$ cat config.mk
export PLATFORM = ihp-sg13g2
export DESIGN_NAME = count_seq
export DESIGN_NICKNAME = d
export VERILOG_FILES = /design/src/rtl/count_pkg.sv /design/src/rtl/count_seq.sv
export SDC_FILE = /design/constraint.sdc
export NUM_CORES = 1
export LEC_CHECK = 0
export BUFFER_PORTS_ARGS = -buffer_cell sg13g2_buf_2
export CAP_MARGIN = 40
export CORE_UTILIZATION = 45
export CTS_CLUSTER_SIZE = 7
export DETAILED_ROUTE_END_ITERATION = 10
export GPL_ROUTABILITY_DRIVEN = 0
export HOLD_SLACK_MARGIN = 0.05
export PLACE_DENSITY = 0.75
export SETUP_SLACK_MARGIN = 0.15
export SLEW_MARGIN = 10
export SYNTH_ARGS = -nofsm -noshare
export SYNTH_HDL_FRONTEND = slang
export SYNTH_SLANG_ARGS = --single-unit
$ cat constraint.sdc
create_clock -name clk -period 1.1 [get_ports clk]
set_input_delay 0.055 -clock clk [delete_from_list [all_inputs] [get_ports clk]]
set_output_delay 0.055 -clock clk [all_outputs]
set_load 0.02 [all_outputs]
$ cat src/rtl/count_pkg.sv
// ============================================================================
// Module   : count_pkg
// Purpose  : Shared types and constants for the count8 interval sequencer.
// Revision : 1.0
// ============================================================================
`default_nettype none

package count_pkg;

    localparam int DEFAULT_WIDTH = 8;

    localparam logic MODE_ONESHOT = 1'b0;
    localparam logic MODE_RELOAD  = 1'b1;

    typedef enum logic [2:0] {
        ST_IDLE  = 3'd0,
        ST_LOAD  = 3'd1,
        ST_RUN   = 3'd2,
        ST_PAUSE = 3'd3,
        ST_DONE  = 3'd4
    } state_t;

endpackage

`default_nettype wire

$ cat src/rtl/count_seq.sv
// ============================================================================
// Module   : count_seq
// Purpose  : Drives load/EN of an external count8 counter across a commanded
//            start..end interval, with one-shot/auto-reload, hold and abort.
// Revision : 1.0
// ============================================================================
`default_nettype none

module count_seq
    import count_pkg::*;
#(
    parameter int WIDTH = DEFAULT_WIDTH,
    parameter int INT_W = 8
) (
    input  logic             clk,
    input  logic             res,
    input  logic             start,
    input  logic             mode,
    input  logic             hold,
    input  logic             abort,
    input  logic [WIDTH-1:0] start_val,
    input  logic [WIDTH-1:0] end_val,
    input  logic [WIDTH-1:0] CNT,
    output logic             CNT_EN,
    output logic             CNT_load,
    output logic [WIDTH-1:0] CNT_In,
    output logic             busy,
    output logic             done,
    output logic [INT_W-1:0] int_cnt
);

    localparam logic [INT_W-1:0] C_INT_ONE = {{(INT_W-1){1'b0}}, 1'b1};
    localparam logic [INT_W-1:0] C_INT_MAX = {INT_W{1'b1}};

    state_t             state_q,   state_d;
    logic [WIDTH-1:0]   sv_q,      sv_d;
    logic [WIDTH-1:0]   ev_q,      ev_d;
    logic               mode_q,    mode_d;
    logic [INT_W-1:0]   int_cnt_q, int_cnt_d;
    logic               done_q,    done_d;

    logic               w_match;
    logic [INT_W-1:0]   w_int_inc;

    assign w_match   = (CNT == ev_q);
    assign w_int_inc = (int_cnt_q == C_INT_MAX) ? int_cnt_q : (int_cnt_q + C_INT_ONE);

    always_comb begin
        state_d   = state_q;
        sv_d      = sv_q;
        ev_d      = ev_q;
        mode_d    = mode_q;
        int_cnt_d = int_cnt_q;
        done_d    = 1'b0;

        unique case (state_q)
            ST_IDLE: begin
                if (start && !abort) begin
                    sv_d      = start_val;
                    ev_d      = end_val;
                    mode_d    = mode;
                    int_cnt_d = '0;
                    state_d   = ST_LOAD;
                end
            end
            ST_LOAD: begin
                state_d = abort ? ST_IDLE : ST_RUN;
            end
            ST_RUN: begin
                // Abort outranks a same-cycle match, match outranks hold.
                if (abort) begin
                    state_d = ST_IDLE;
                end else if (w_match) begin
                    done_d    = 1'b1;
                    int_cnt_d = w_int_inc;
                    state_d   = (mode_q == MODE_RELOAD) ? ST_LOAD : ST_DONE;
                end else if (hold) begin
                    state_d = ST_PAUSE;
                end
            end
            ST_PAUSE: begin
                if (abort) begin
                    state_d = ST_IDLE;
                end else if (!hold) begin
                    state_d = ST_RUN;
                end
            end
            ST_DONE: begin
                state_d = ST_IDLE;
            end
            default: begin
                state_d = ST_IDLE;
            end
        endcase
    end

    always_ff @(posedge clk) begin
        if (res) begin
            state_q   <= ST_IDLE;
            sv_q      <= '0;
            ev_q      <= '0;
            mode_q    <= MODE_ONESHOT;
            int_cnt_q <= '0;
            done_q    <= 1'b0;
        end else begin
            state_q   <= state_d;
            sv_q      <= sv_d;
            ev_q      <= ev_d;
            mode_q    <= mode_d;
            int_cnt_q <= int_cnt_d;
            done_q    <= done_d;
        end
    end

    // Enable is decoded straight from CNT so the counter halts exactly on ev.
    assign CNT_EN   = (state_q == ST_RUN) && !hold && !w_match && !abort;
    assign CNT_load = (state_q == ST_LOAD) && !abort;
    assign CNT_In   = sv_q;
    assign busy     = (state_q != ST_IDLE);
    assign done     = done_q;
    assign int_cnt  = int_cnt_q;

endmodule

`default_nettype wire

# Word-level counts from Yosys, hierarchy flattened
# Cells that the tools add are included.
# Widths: inputs -> output; s select.
# totals
out_inout_bits,20
ram_bits,0
regBits,29
wordCells,49
latchBits,0
romBits,0
memories,0
# classes
shifts,0
bitwise_logic,1
mul,0
div,0
n_lt_le_gt_ge,0
mux,15
n_eq_ne,11
addsub,1
n_reduce_logical,15
# ops
op,count
$mux 8,4
$mux 3,7
$pmux 8 s2,1
$pmux 3 s4,1
$add 8x1->8 const B,1
$eq 8x8->1,1
$eq 8x8->1 const B,1
$ne 2x2->1 const B,4
$eq 3x2->1 const B,2
$logic_and 1x1->1,5
$reduce_and 5->1,1
$ne 4x4->1 const B,1
$eq 3x1->1 const B,1
$logic_not 1->1,3
$logic_not 3->1,1
$ne 3x3->1 const B,1
$reduce_and 3->1,1
$reduce_bool 3->1,1
$reduce_or 3->1,1
$mux 2,1
$reduce_and 2->1,1
$reduce_bool 2->1,1
$mux 1,1
$not 1->1,1

# Depth between registers and ports, before layout
# Gate-level depths: netlist (run 1).
# depth
ltp_word,5
depth_mapped,6
depth_no_buf,5

# Least setup slack after synthesis (run 1)
# Ideal clock, no wire load.
# synth_path
path_type,reg-to-reg
start,register ev_q[3]
end,register int_cnt_q[4] (netlist: int_cnt[4])
path_stages_with_launch,7
setup_ns,0.128
slack_ns,0.022
t_arrival_ns,0.950
t_required_ns,0.972
path_cell_list,dfrbpq_1 xor2_1 nor4_2 nand3_1 buf_4 or4_1 o21ai_1
# synth_between
elab_chain_cells,3
# synth_rtl
element,line_no,rtl
"start, declared",count_seq.sv:37,"logic [WIDTH-1:0] ev_q, ev_d;"
"start signal, assigned",count_seq.sv:108,ev_q <= ev_d;
$eq 8x8->1,count_seq.sv:45,assign w_match = (CNT == ev_q);
$ne 2x2->1 (no source line),-,
$reduce_and 5->1 (no source line),-,
"end signal, assigned",count_seq.sv:110,int_cnt_q <= int_cnt_d;
"end, declared",count_seq.sv:39,"logic [INT_W-1:0] int_cnt_q, int_cnt_d;"
# Every way passes these cells.
# A chain may end at the register's enable or synchronous reset.

# Worst setup path after layout (run 1)
# layout_path
start,register ev_q[6]
end,register int_cnt_q[1] (netlist: int_cnt[1])
# The elaborated chain is that of the path after synthesis.

==> results of run 1 <==
## flip-flops by register name, summed over array words and instances (netlist names)
signal,cells
int_cnt,8
done,1
state_q,3
CNT_In,8
ev_q,8
mode_q,1
## how the worst max path moves through the flow
| stage | endpoint | slack, ns | depth (start not counted) |
|---|---|---|---|
| final | int_cnt[1]$_SDFFE_PP0P_ | -0.09 | 7 |
| after global routing | int_cnt[4]$_SDFFE_PP0P_ | -0.17 | 7 |
| after CTS | CNT_EN | 0.02 | 6 |
| after detailed placement | int_cnt[0]$_SDFFE_PP0P_ | 0.004 | 6 |
| after global placement | int_cnt[5]$_SDFFE_PP0P_ | 0.04 | 6 |
| after floorplan | int_cnt[4]$_SDFFE_PP0P_ | 0.03 | 6 |
## through the flow
step | power, mW | setup TNS [ns] | utilization [%] | worst slack, ns | cells
2_1_floorplan | 1.601 | 0 | - | 0.02921 | 203
3_3_place_gp | 1.689 | 0 | 60.37 | 0.03559 | 269
3_5_place_dp | 1.694 | 0 | 60.37 | 0.004173 | 269
4_1_cts | 2.366 | 0 | 71.99 | 0.01916 | 315
5_1_grt | 2.513 | -1.233 | 77.06 | -0.1675 | 319
6_report | 2.427 | -0.4445 | 77.06 | -0.09497 | 319
## layout by cell type (no fill, tap or decap), types with 11 or more instances in the layout
cell type      Yosys  routed
buf_4              1      12
nand2_1           37      22
dfrbpq_1          29      23
inv_1              8      11
a21oi_2            0      11
buf_1              7      23
dlygate4sd3_1      0      18
nand2_2            0      15
tiehi              1      29
buf_2              0      58
## what timing repair did
item | in CTS | in global routing
gates resized for setup | 23 | 46
setup buffers | 12 | 4
pin swaps | 12 | 10
hold endpoints to repair | 18 | 0
setup endpoints to repair | 29 | 32
hold buffers | 18 | 0
## Yosys cell counts, drive strengths merged
master  count
inv         8
a22oi       1
nand2b      3
nand3b      2
nor2        8
dfrbpq     29
nor2b       2
and4        2
a21o        1
a221oi      2
buf         8
nand3       5
xor2        8
a21oi      21
or4         3
or3         1
o21ai      10
nor4        5
and3        1
nand4       4
tiehi       1
and2        6
nor3        6
nand2      37
mux2        1
## metal layers
metal / up-vias / track usage [%] / routed length [microns]
Metal5: - / 0 / 0
Metal4: 0 / 0.3751 / 542
Metal3: 77 / 10.62 / 2587
Metal2: 726 / 20.59 / 4054
Metal1: 882 / - / -
## worst register-to-register path, stage by stage, from the launching register on
cell	delay, ns
dfrbpq_2	0.19
xor2_1	0.10
nor4_2	0.19
nand3_1	0.18
buf_8	0.13
buf_2	0.08
or4_1	0.16
o21ai_1	0.04
## logic make-up (layout without fill, tap and decap cells)
group,Yosys count,in the layout
and+or+nand+nor,85,85
DFF,29,29
muxes,1,1
other,1,29
xor gates and xnor gates,8,8
buffers and inverters,16,132
AOI/OAI and AO/OA,35,35
## final cells by class
class	count	share of cell area (%)
Clock buffer	13	3.503
Sequential cell	29	31.41
Clock inverter	3	0.3583
Inverter	8	0.9554
Timing Repair Buffer	108	28.11
Tie cell	29	4.618
Multi-Input combinational cell	129	31.05
## report_power, final
group          total [mW]  switching [mW]  internal (mW)
Combinational       0.318           0.147          0.171
Sequential           1.49          0.0154           1.47
Clock               0.620           0.273          0.348
==> key figures, run 1 <==
Placement
  • IO Port Bufs: 49
  • Placed cell areas: 0.003571 sq mm
  • Post-DP HPWL: 4610 microns

Synthesis
  • Syn_area_per_cell: 15.86 sq um
  • Synth warn: 1
  • Xor-xnor portion of the synthesized cell area: 4.183%
  • Mux cell area share after synthesis: 0.6536%
  • Area fraction of the dominant cell type after synthesis: 51.18%
  • Cells after synthesis: 175
  • Post-synthesis compound-gate area fraction: 12.02%
  • Yosys cell types: 27
  • Largest family of logic cells by synthesized area: simple AND/OR/NAND/NOR gates
  • Yosys top cell by area: dfrbpq_1
  • Seq/Total Area, Yosys: 51.18%
  • Mapped cell area: 0.002776 sq mm
  • Largest cells by area after synthesis: dfrbpq_1 51%, nand2_1 9.7%, a21oi_1 6.9%, xor2_1 4.2%, o21ai_1 3.3%
  • Number of synthesized register bits: 29
  • Simple-Gate Fraction of Synth Area: 27.78%

Route
  • Vias per cell: 5.282
  • Detailed-route wire length: 7184 microns
  • Drt initial violations: 115
  • Routed WL per cell: 22.52 microns
  • Residual DRC: 0
  • DR pass1 iterations: 4
  • Vias: 1685
  • ANT nets after route: 0

Cells and area
  • Final nets: 344
  • Ratio of cells with drive above 1 in the final layout: 38.87%
  • Ant diodes: 0
  • Fill cell count: 252
  • Area Overhead vs Synth: 64.18%
  • Area occupied by registers: 0.001432 sq mm
  • Post-Layout Inst Area: 0.004558 sq mm
  • Area of the multi-input gates: 0.001415 sq mm

STA
  • Final setup viols: 9
  • Max-fanout violation count: 0
  • Worst setup margin: -0.09497 ns
  • Slew of the pin with the lowest slew margin: 0.2392 ns
  • WHS: 0.07581 ns
  • Fin crit share: 108.6%
  • Fmax: 836.8 MHz
  • Post-route clock skew: 0.008179 ns
  • Relative slew slack: 90.46%
  • Final Hold Viols: 0
  • Pins Over Slew Limit: 0
  • RSZ-0062 raised after global routing: yes
  • Minimum clock period: 1.195 ns

Worst setup path
  • CP Launch Type: flip-flop
  • Worst Setup SP: ev_q[6]$_SDFFE_PP0P_
  • RR Endpoint: int_cnt[1]$_SDFFE_PP0P_
  • CP max FO: 8
  • FF-to-FF Start: ev_q[6]$_SDFFE_PP0P_
  • Crit-path max cell delay: 0.19 ns
  • R2R depth: 7
  • R2R setup slack: -0.09 ns
  • Cell at the slowest stage of the critical path: dfrbpq_2
  • CP top delay family: simple AND/OR/NAND/NOR gates
  • Worst path cell trace: xor2_1 > nor4_2 > nand3_1 > buf_8 > buf_2 > or4_1 > o21ai_1
  • CP arrival: 1.28 ns
  • WS Path Type: reg2reg
  • CP endpoint kind: flip-flop
  • CP required: 1.19 ns
  • Number of buffers and inverters on the critical path: 2

Min path
  • End of the worst hold path: state_q[0]$_SDFFE_PP0P_
  • Worst Hold Class: in2reg
  • Critical hold path startpoint: hold
  • Hold Crit Depth: 3

Floorplanning
  • Core Area: 0.005915 sq mm
  • DIE HEIGHT: 113.5 microns
  • Row Count: 20
  • Die W: 113.5 microns
  • Top Ports: 50
  • Initial Util: 46.93%
  • Area of the die: 0.01289 sq mm
  • Well-Tap Cells: 0

Power and ir drop
  • Pwr per Cell Area: 532.5 mW/mm^2
  • Maximum VDD drop: 0.007440 V
  • Pleak: 121.4 nW

Global routing
  • Gr usage total: 7.580%
  • Largest net degree at the start of global routing: 9
  • Vias in the first global route: 1689
  • First-pass GRT wire length: 10560 microns
  • Gr ovfl total: 0
  • Initial antenna violation count: 0

Clock network
  • Clock Latency Late Sink: 0.22 ns
  • H-tree levels: 3
  • TritonCTS clock tree: done
  • Sink Count: 29
  • CTS Buf Count: 9
  • Worst-path clk slew: 0.04 ns
  • Root Buffer: buf_4
  • Clk buf depth: 2

Outcome
  • Failing checks: setup timing
  • Status: finished with violations

Job
  • Max-Cap Viols: 0
No activity file was read; power rests on OpenSTA's default activity.
==> inputs of run 2 (changes only) <==
--- a/config.mk
+++ b/config.mk
@@ -8,6 +8,7 @@
 export BUFFER_PORTS_ARGS = -buffer_cell sg13g2_buf_2
 export CAP_MARGIN = 40
 export CORE_UTILIZATION = 45
+export CTS_BUF_LIST = sg13g2_buf_4 sg13g2_buf_8
 export CTS_CLUSTER_SIZE = 7
 export DETAILED_ROUTE_END_ITERATION = 10
 export GPL_ROUTABILITY_DRIVEN = 0
==> key figures, run 2 (synthesis results as in run 1) <==
Outcome
  • Status: finished with violations
  • Failing checks: setup timing

STA
  • WHS: 0.07593 ns (+0.0001255 ns)
  • Slew of the pin with the lowest slew margin: 0.1584 ns (-0.08078 ns)
  • RSZ-0062 raised after global routing: yes
  • Fin crit share: 101.3% (-7.4 points)
  • Relative slew slack: 93.68% (+3.2 points)
  • Final setup TNS: -0.03257 ns (+0.4120 ns)
  • Pins Over Slew Limit: 0 (unchanged)
  • Minimum clock period: 1.114 ns (-0.08115 ns)
  • Max-fanout violation count: 0 (unchanged)
  • Final Hold Viols: 0 (unchanged)
  • Final setup viols: 5 (-4)
  • Post-route clock skew: 0.009180 ns (+0.001001 ns)
  • Fmax: 897.8 MHz (+7.3%)
  • Worst setup margin: -0.01382 ns (+0.08115 ns)

Route
  • ANT nets after route: 0 (unchanged)
  • Vias: 1614 (-4.2%)
  • Routed WL per cell: 20.66 microns (-8.3%)
  • Vias per cell: 5.012 (-5.1%)
  • Drt initial violations: 105 (-8.7%)
  • DR pass1 iterations: 4 (unchanged)
  • Detailed-route wire length: 6653 microns (-7.4%)
  • Residual DRC: 0 (unchanged)

Floorplanning
  • Area of the die: 0.01289 sq mm (unchanged)
  • Core Area: 0.005915 sq mm (unchanged)
  • Top Ports: 50 (unchanged)
  • Die W: 113.5 microns (unchanged)
  • Row Count: 20 (unchanged)
  • Well-Tap Cells: 0 (unchanged)
  • Initial Util: 46.93% (unchanged)
  • DIE HEIGHT: 113.5 microns (unchanged)

Cells and area
  • Fill cell count: 278 (+10%)
  • Final nets: 347 (+0.87%)
  • Area Overhead vs Synth: 57.19%
  • Commonest non-fill, non-tap cell in the layout: buf_2
  • Post-Layout Inst Area: 0.004364 sq mm (-4.3%)
  • Most frequent cells in the layout: 56 x buf_2, 36 x nand2_1, 29 x tiehi
  • Ratio of cells with drive above 1 in the final layout: 29.19% (-9.7 points)
  • Ant diodes: 0 (unchanged)

Worst setup path
  • CP required: 1.20 ns (about the same)
  • WS Path Type: reg2reg
  • Worst path cell trace: xor2_1 > nor4_2 > nand3_1 > buf_4 > nor3_2 > mux2_1
  • CP Launch Type: flip-flop
  • CP endpoint kind: flip-flop
  • Crit-path max cell delay: 0.19 ns (about the same)
  • R2R depth: 6 (-1)
  • CP arrival: 1.21 ns (-0.07 ns)
  • RR Endpoint: int_cnt[5]$_SDFFE_PP0P_
  • FF-to-FF Start: ev_q[0]$_SDFFE_PP0P_
  • R2R setup slack: -0.01 ns (+0.08 ns)
  • Worst Setup SP: ev_q[0]$_SDFFE_PP0P_
  • Cell at the slowest stage of the critical path: dfrbpq_2
  • CP max FO: 8 (unchanged)

Global routing
  • Most Used Layer, Global Route: Metal2
  • Gr usage total: 7.564% (-0.016 points)
  • Largest net degree at the start of global routing: 9 (unchanged)
  • Vias in the first global route: 1679 (-0.59%)
  • Metal3 GRT Util: 10.48% (-0.14 points)
  • Gr ovfl total: 0 (unchanged)
  • GRT Metal2 Usage: 20.78% (+0.19 points)
  • Initial antenna violation count: 0 (unchanged)
  • First-pass GRT wire length: 10480 microns (-0.75%)
  • Metal4 Track Usage GR: 0.3001% (-0.075 points)

Placement
  • Post-DP HPWL: 4610 microns (unchanged)
  • Placed cell areas: 0.003571 sq mm (unchanged)
  • IO Port Bufs: 49 (unchanged)

Clock network
  • Sink Count: 29 (unchanged)
  • TritonCTS clock tree: done
  • CTS Buf Count: 9 (unchanged)
  • H-tree levels: 3 (unchanged)
  • Clock Latency Late Sink: 0.22 ns (about the same)
  • Root Buffer: buf_4
  • Clk buf depth: 2 (unchanged)
  • Worst-path clk slew: 0.03 ns (about the same)

Min path
  • Hold Crit Depth: 3 (unchanged)
  • End of the worst hold path: state_q[0]$_SDFFE_PP0P_
  • Worst Hold Class: in2reg
  • Critical hold path startpoint: hold

Job
  • Max-Cap Viols: 0 (unchanged)

Power and ir drop
  • Maximum VDD drop: 0.006200 V (-17%)
  • Pwr per Cell Area: 541.1 mW/mm^2 (+1.6%)
  • Pwr Total: 2.361 mW (-2.7%)
  • Pleak: 126.7 nW (+4.3%)
[run 2: cell types whose count changed in the layout (fill, tap and decap cells not counted), sizes merged]
| cell | previous run | this run |
|---|---|---|
| inv | 11 | 15 |
| buf | 103 | 102 |
[run 2: cell type report]
| cell class | count | area (sq um) | share of cell area (%) |
|---|---|---|---|
| clock inverters | 7 | 38.10 | 0.8732 |
| multi-input cells | 129 | 1288 | 29.52 |
| tie cells | 29 | 210.5 | 4.823 |
| clock buffers | 9 | 130.6 | 2.994 |
| inverters | 8 | 43.55 | 0.9979 |
| repair buffers | 111 | 1221 | 27.98 |
| flip-flops and latches | 29 | 1432 | 32.81 |
[run 2: worst max-delay path: cells and delay by family (launching register included)]
kind | cells | cell delay (ns)
xor gates and xnor gates | 1 | 0.11
buffers and inverters | 1 | 0.12
muxes | 1 | 0.18
DFF | 1 | 0.19
and+or+nand+nor | 3 | 0.39
[run 2: routing by layer]
metal / vias to the layer above / wire (microns)
Metal1: 887 / -
Metal2: 680 / 3920
Metal3: 47 / 2472
Metal4: 0 / 260
Metal5: - / 0
[run 2: worst max-delay path by stage]
stage                               to  slack, ns
2_1_floorplan  int_cnt[4]$_SDFFE_PP0P_       0.03
3_3_place_gp   int_cnt[5]$_SDFFE_PP0P_       0.04
3_5_place_dp   int_cnt[0]$_SDFFE_PP0P_      0.004
4_1_cts                         CNT_EN       0.02
5_1_grt        state_q[0]$_SDFFE_PP0P_      -0.10
6_report       int_cnt[5]$_SDFFE_PP0P_      -0.01
[run 2: where the power goes]
group	switching, mW	internal, mW	total (mW)
logic	0.131	0.152	0.283
clock network	0.276	0.318	0.594
registers	0.0123	1.47	1.49
total	0.419	1.94	2.36
[run 2: stage by stage]
step	setup slack [ns]	util (%)	std cells
3_5_place_dp	0.004173	60.37	269
4_1_cts	0.01868	71.87	315
6_report	-0.01382	73.77	322
2_1_floorplan	0.02921	-	203
3_3_place_gp	0.03559	60.37	269
5_1_grt	-0.1019	73.77	322
[run 2: repair_timing]
item,CTS,global route
endpoints found under the setup margin,29,32
setup buffers,12,7
resized for setup,23,11
pin swaps,12,8
hold endpoints to repair,18,0
hold buffers,18,0
==> inputs of run 3 (changes only) <==
--- a/config.mk
+++ b/config.mk
@@ -7,13 +7,14 @@
 export LEC_CHECK = 0
 export BUFFER_PORTS_ARGS = -buffer_cell sg13g2_buf_2
 export CAP_MARGIN = 40
-export CORE_UTILIZATION = 45
+export CORE_ASPECT_RATIO = 1.4
+export CORE_UTILIZATION = 48
 export CTS_BUF_LIST = sg13g2_buf_4 sg13g2_buf_8
 export CTS_CLUSTER_SIZE = 7
 export DETAILED_ROUTE_END_ITERATION = 10
 export GPL_ROUTABILITY_DRIVEN = 0
 export HOLD_SLACK_MARGIN = 0.05
-export PLACE_DENSITY = 0.75
+export PLACE_DENSITY = 0.8
 export SETUP_SLACK_MARGIN = 0.15
 export SLEW_MARGIN = 10
 export SYNTH_ARGS = -nofsm -noshare
==> key figures, run 3 (synthesis results as in run 1) <==
Clock network
  • Clock Latency Late Sink: 0.22 ns (about the same)
  • TritonCTS clock tree: done
  • Worst-path clk slew: 0.04 ns (about the same)
  • H-tree levels: 3 (unchanged)
  • Clk buf depth: 2 (unchanged)
  • Sink Count: 29 (unchanged)
  • Root Buffer: buf_4
  • CTS Buf Count: 9 (unchanged)

STA
  • Max-fanout violation count: 0 (unchanged)
  • Minimum clock period: 1.252 ns (+0.1385 ns)
  • Post-route clock skew: 0.008193 ns (-0.0009876 ns)
  • Final Hold Viols: 0 (unchanged)
  • Fin crit share: 113.8% (+13 points)
  • Pins Over Slew Limit: 0 (unchanged)
  • Fmax: 798.5 MHz (-11%)
  • Relative slew slack: 89.35% (-4.3 points)
  • Final setup viols: 11 (+6)
  • Worst setup margin: -0.1523 ns (-0.1385 ns)
  • RSZ-0062 raised after global routing: yes
  • Slew of the pin with the lowest slew margin: 0.2671 ns (+0.1087 ns)

Route
  • Residual DRC: 0 (unchanged)
  • Vias per cell: 5.664 (+13%)
  • ANT nets after route: 0 (unchanged)
  • Vias: 1835 (+14%)
  • Routed WL per cell: 25.39 microns (+23%)
  • Detailed-route wire length: 8226 microns (+24%)
  • DR pass1 iterations: 4 (unchanged)
  • Drt initial violations: 125 (+19%)

Power and ir drop
  • Maximum VDD drop: 0.01147 V (+85%)
  • Pleak: 103.0 nW (-19%)
  • Pwr Total: 2.447 mW (+3.6%)
  • Pwr per Cell Area: 526.5 mW/mm^2 (-2.7%)

Cells and area
  • Area Overhead vs Synth: 67.39%
  • Post-Layout Inst Area: 0.004647 sq mm (+6.5%)
  • Area of the multi-input gates: 0.001439 sq mm (+12%)
  • Commonest non-fill, non-tap cell in the layout: buf_2
  • Ratio of cells with drive above 1 in the final layout: 39.51% (+10 points)
  • Area occupied by registers: 0.001432 sq mm (unchanged)
  • Most frequent cells in the layout: 54 x buf_2, 29 x tiehi, 24 x buf_1
  • Ant diodes: 0 (unchanged)
  • Final nets: 349 (+0.58%)
  • Fill cell count: 187 (-33%)

Worst setup path
  • RR Endpoint: int_cnt[3]$_SDFFE_PP0P_
  • CP endpoint kind: flip-flop
  • Crit-path max cell delay: 0.20 ns (about the same)
  • CP required: 1.19 ns (about the same)
  • FF-to-FF Start: ev_q[0]$_SDFFE_PP0P_
  • Worst path cell trace: xor2_1 > nor4_2 > nand3_1 > buf_1 > buf_4 > o21ai_1 > a21oi_2
  • CP Launch Type: flip-flop
  • R2R setup slack: -0.15 ns (-0.14 ns)
  • Cell at the slowest stage of the critical path: nor4_2
  • Worst Setup SP: ev_q[0]$_SDFFE_PP0P_
  • WS Path Type: reg2reg
  • R2R depth: 7 (+1)
  • CP arrival: 1.35 ns (+0.14 ns)
  • CP max FO: 8 (unchanged)

Floorplanning
  • Core Area: 0.005550 sq mm (-6.2%)
  • Well-Tap Cells: 0 (unchanged)
  • Die W: 99.27 microns (-13%)
  • Initial Util: 50.02% (+3.1 points)
  • Top Ports: 50 (unchanged)
  • Row Count: 23 (+15%)
  • DIE HEIGHT: 125.0 microns (+10%)
  • Area of the die: 0.01241 sq mm (-3.8%)

Min path
  • Hold Crit Depth: 4 (+1)
  • Critical hold path startpoint: hold
  • End of the worst hold path: state_q[0]$_SDFFE_PP0P_
  • Worst Hold Class: in2reg

Placement
  • IO Port Bufs: 49 (unchanged)
  • Worst slack, placed: -0.03965 ns (-0.04382 ns)
  • Placed cell areas: 0.003600 sq mm (+0.81%)
  • Post-DP HPWL: 4670 microns (+1.3%)

Global routing
  • First-pass GRT wire length: 10380 microns (-0.90%)
  • Largest net degree at the start of global routing: 9 (unchanged)
  • Gr usage total: 7.747% (+0.18 points)
  • Vias in the first global route: 1640 (-2.3%)
  • Initial antenna violation count: 0 (unchanged)
  • Gr ovfl total: 0 (unchanged)

Outcome
  • Status: finished with violations
  • Failing checks: setup timing

Job
  • Max-Cap Viols: 0 (unchanged)
## run 3: cell count changes in the layout (fill, tap and decap cells not counted), moves of 2 or more
cell and change:
buf_16 +3, a21oi_2 +15, nand2_1 -15, a21oi_1 -15, buf_2 -2, nand2_2 +15, buf_4 +2
## run 3: power breakdown
part           switching [mW]  internal [mW]
clock network           0.286          0.318
registers              0.0147           1.47
logic                   0.168          0.187
## run 3: timing repair
item | 4_1_cts | 5_1_grt
resized for setup | 17 | 56
endpoints found under the setup margin | 29 | 32
setup buffers | 9 | 7
pin swaps | 10 | 12
hold buffers | 19 | 0
endpoints found under the hold margin | 18 | 0
## run 3: worst max-delay path by stage
stage / end / slack (ns) / depth (start not counted)
6_report: int_cnt[3]$_SDFFE_PP0P_ / -0.15 / 7
3_5_place_dp: int_cnt[5]$_SDFFE_PP0P_ / -0.04 / 5
5_1_grt: int_cnt[3]$_SDFFE_PP0P_ / -0.19 / 7
3_3_place_gp: int_cnt[4]$_SDFFE_PP0P_ / -0.0005 / 6
2_1_floorplan: int_cnt[4]$_SDFFE_PP0P_ / 0.03 / 6
4_1_cts: CNT_EN / -0.004 / 6
## run 3: worst max-delay path, delay by kind of cell (launching register included)
kind,cells,cell delay (ns)
and+or+nand+nor,2,0.37
AOI/OAI and AO/OA,2,0.23
buffers and inverters,2,0.20
DFF,1,0.19
xor gates and xnor gates,1,0.12
## run 3: per-stage QoR
stage | util (%) | cells | TNS [ns] | hold slack, ns
finish | 83.72 | 324 | -1.082 | 0.1297
global route | 83.72 | 324 | -1.568 | 0.1295
CTS | 76.40 | 317 | -0.007201 | 0.05995
detailed placement | 64.86 | 273 | -0.1128 | 0.2240
global placement | 64.86 | 273 | -0.0008437 | 0.2242
floorplan | - | 203 | 0 | 0.1164
## run 3: metal layers
layer | routed length, microns | part of all wire (%) | vias up | GRT usage [%]
Metal5 | 3 | 0.036 | - | 0
Metal4 | 483 | 5.9 | 2 | 0.07680
Metal3 | 2847 | 35 | 80 | 10.13
Metal2 | 4891 | 59 | 863 | 22.00
Metal1 | - | - | 890 | -
## run 3: layout make-up
| cell class | instances | area share (%) |
|---|---|---|
| Tie cell | 29 | 4.529 |
| Clock buffer | 9 | 2.811 |
| Inverter | 8 | 0.9371 |
| Multi-Input combinational cell | 129 | 30.96 |
| Clock inverter | 7 | 0.8200 |
| Sequential cell | 29 | 30.81 |
| Timing Repair Buffer | 113 | 29.13 |
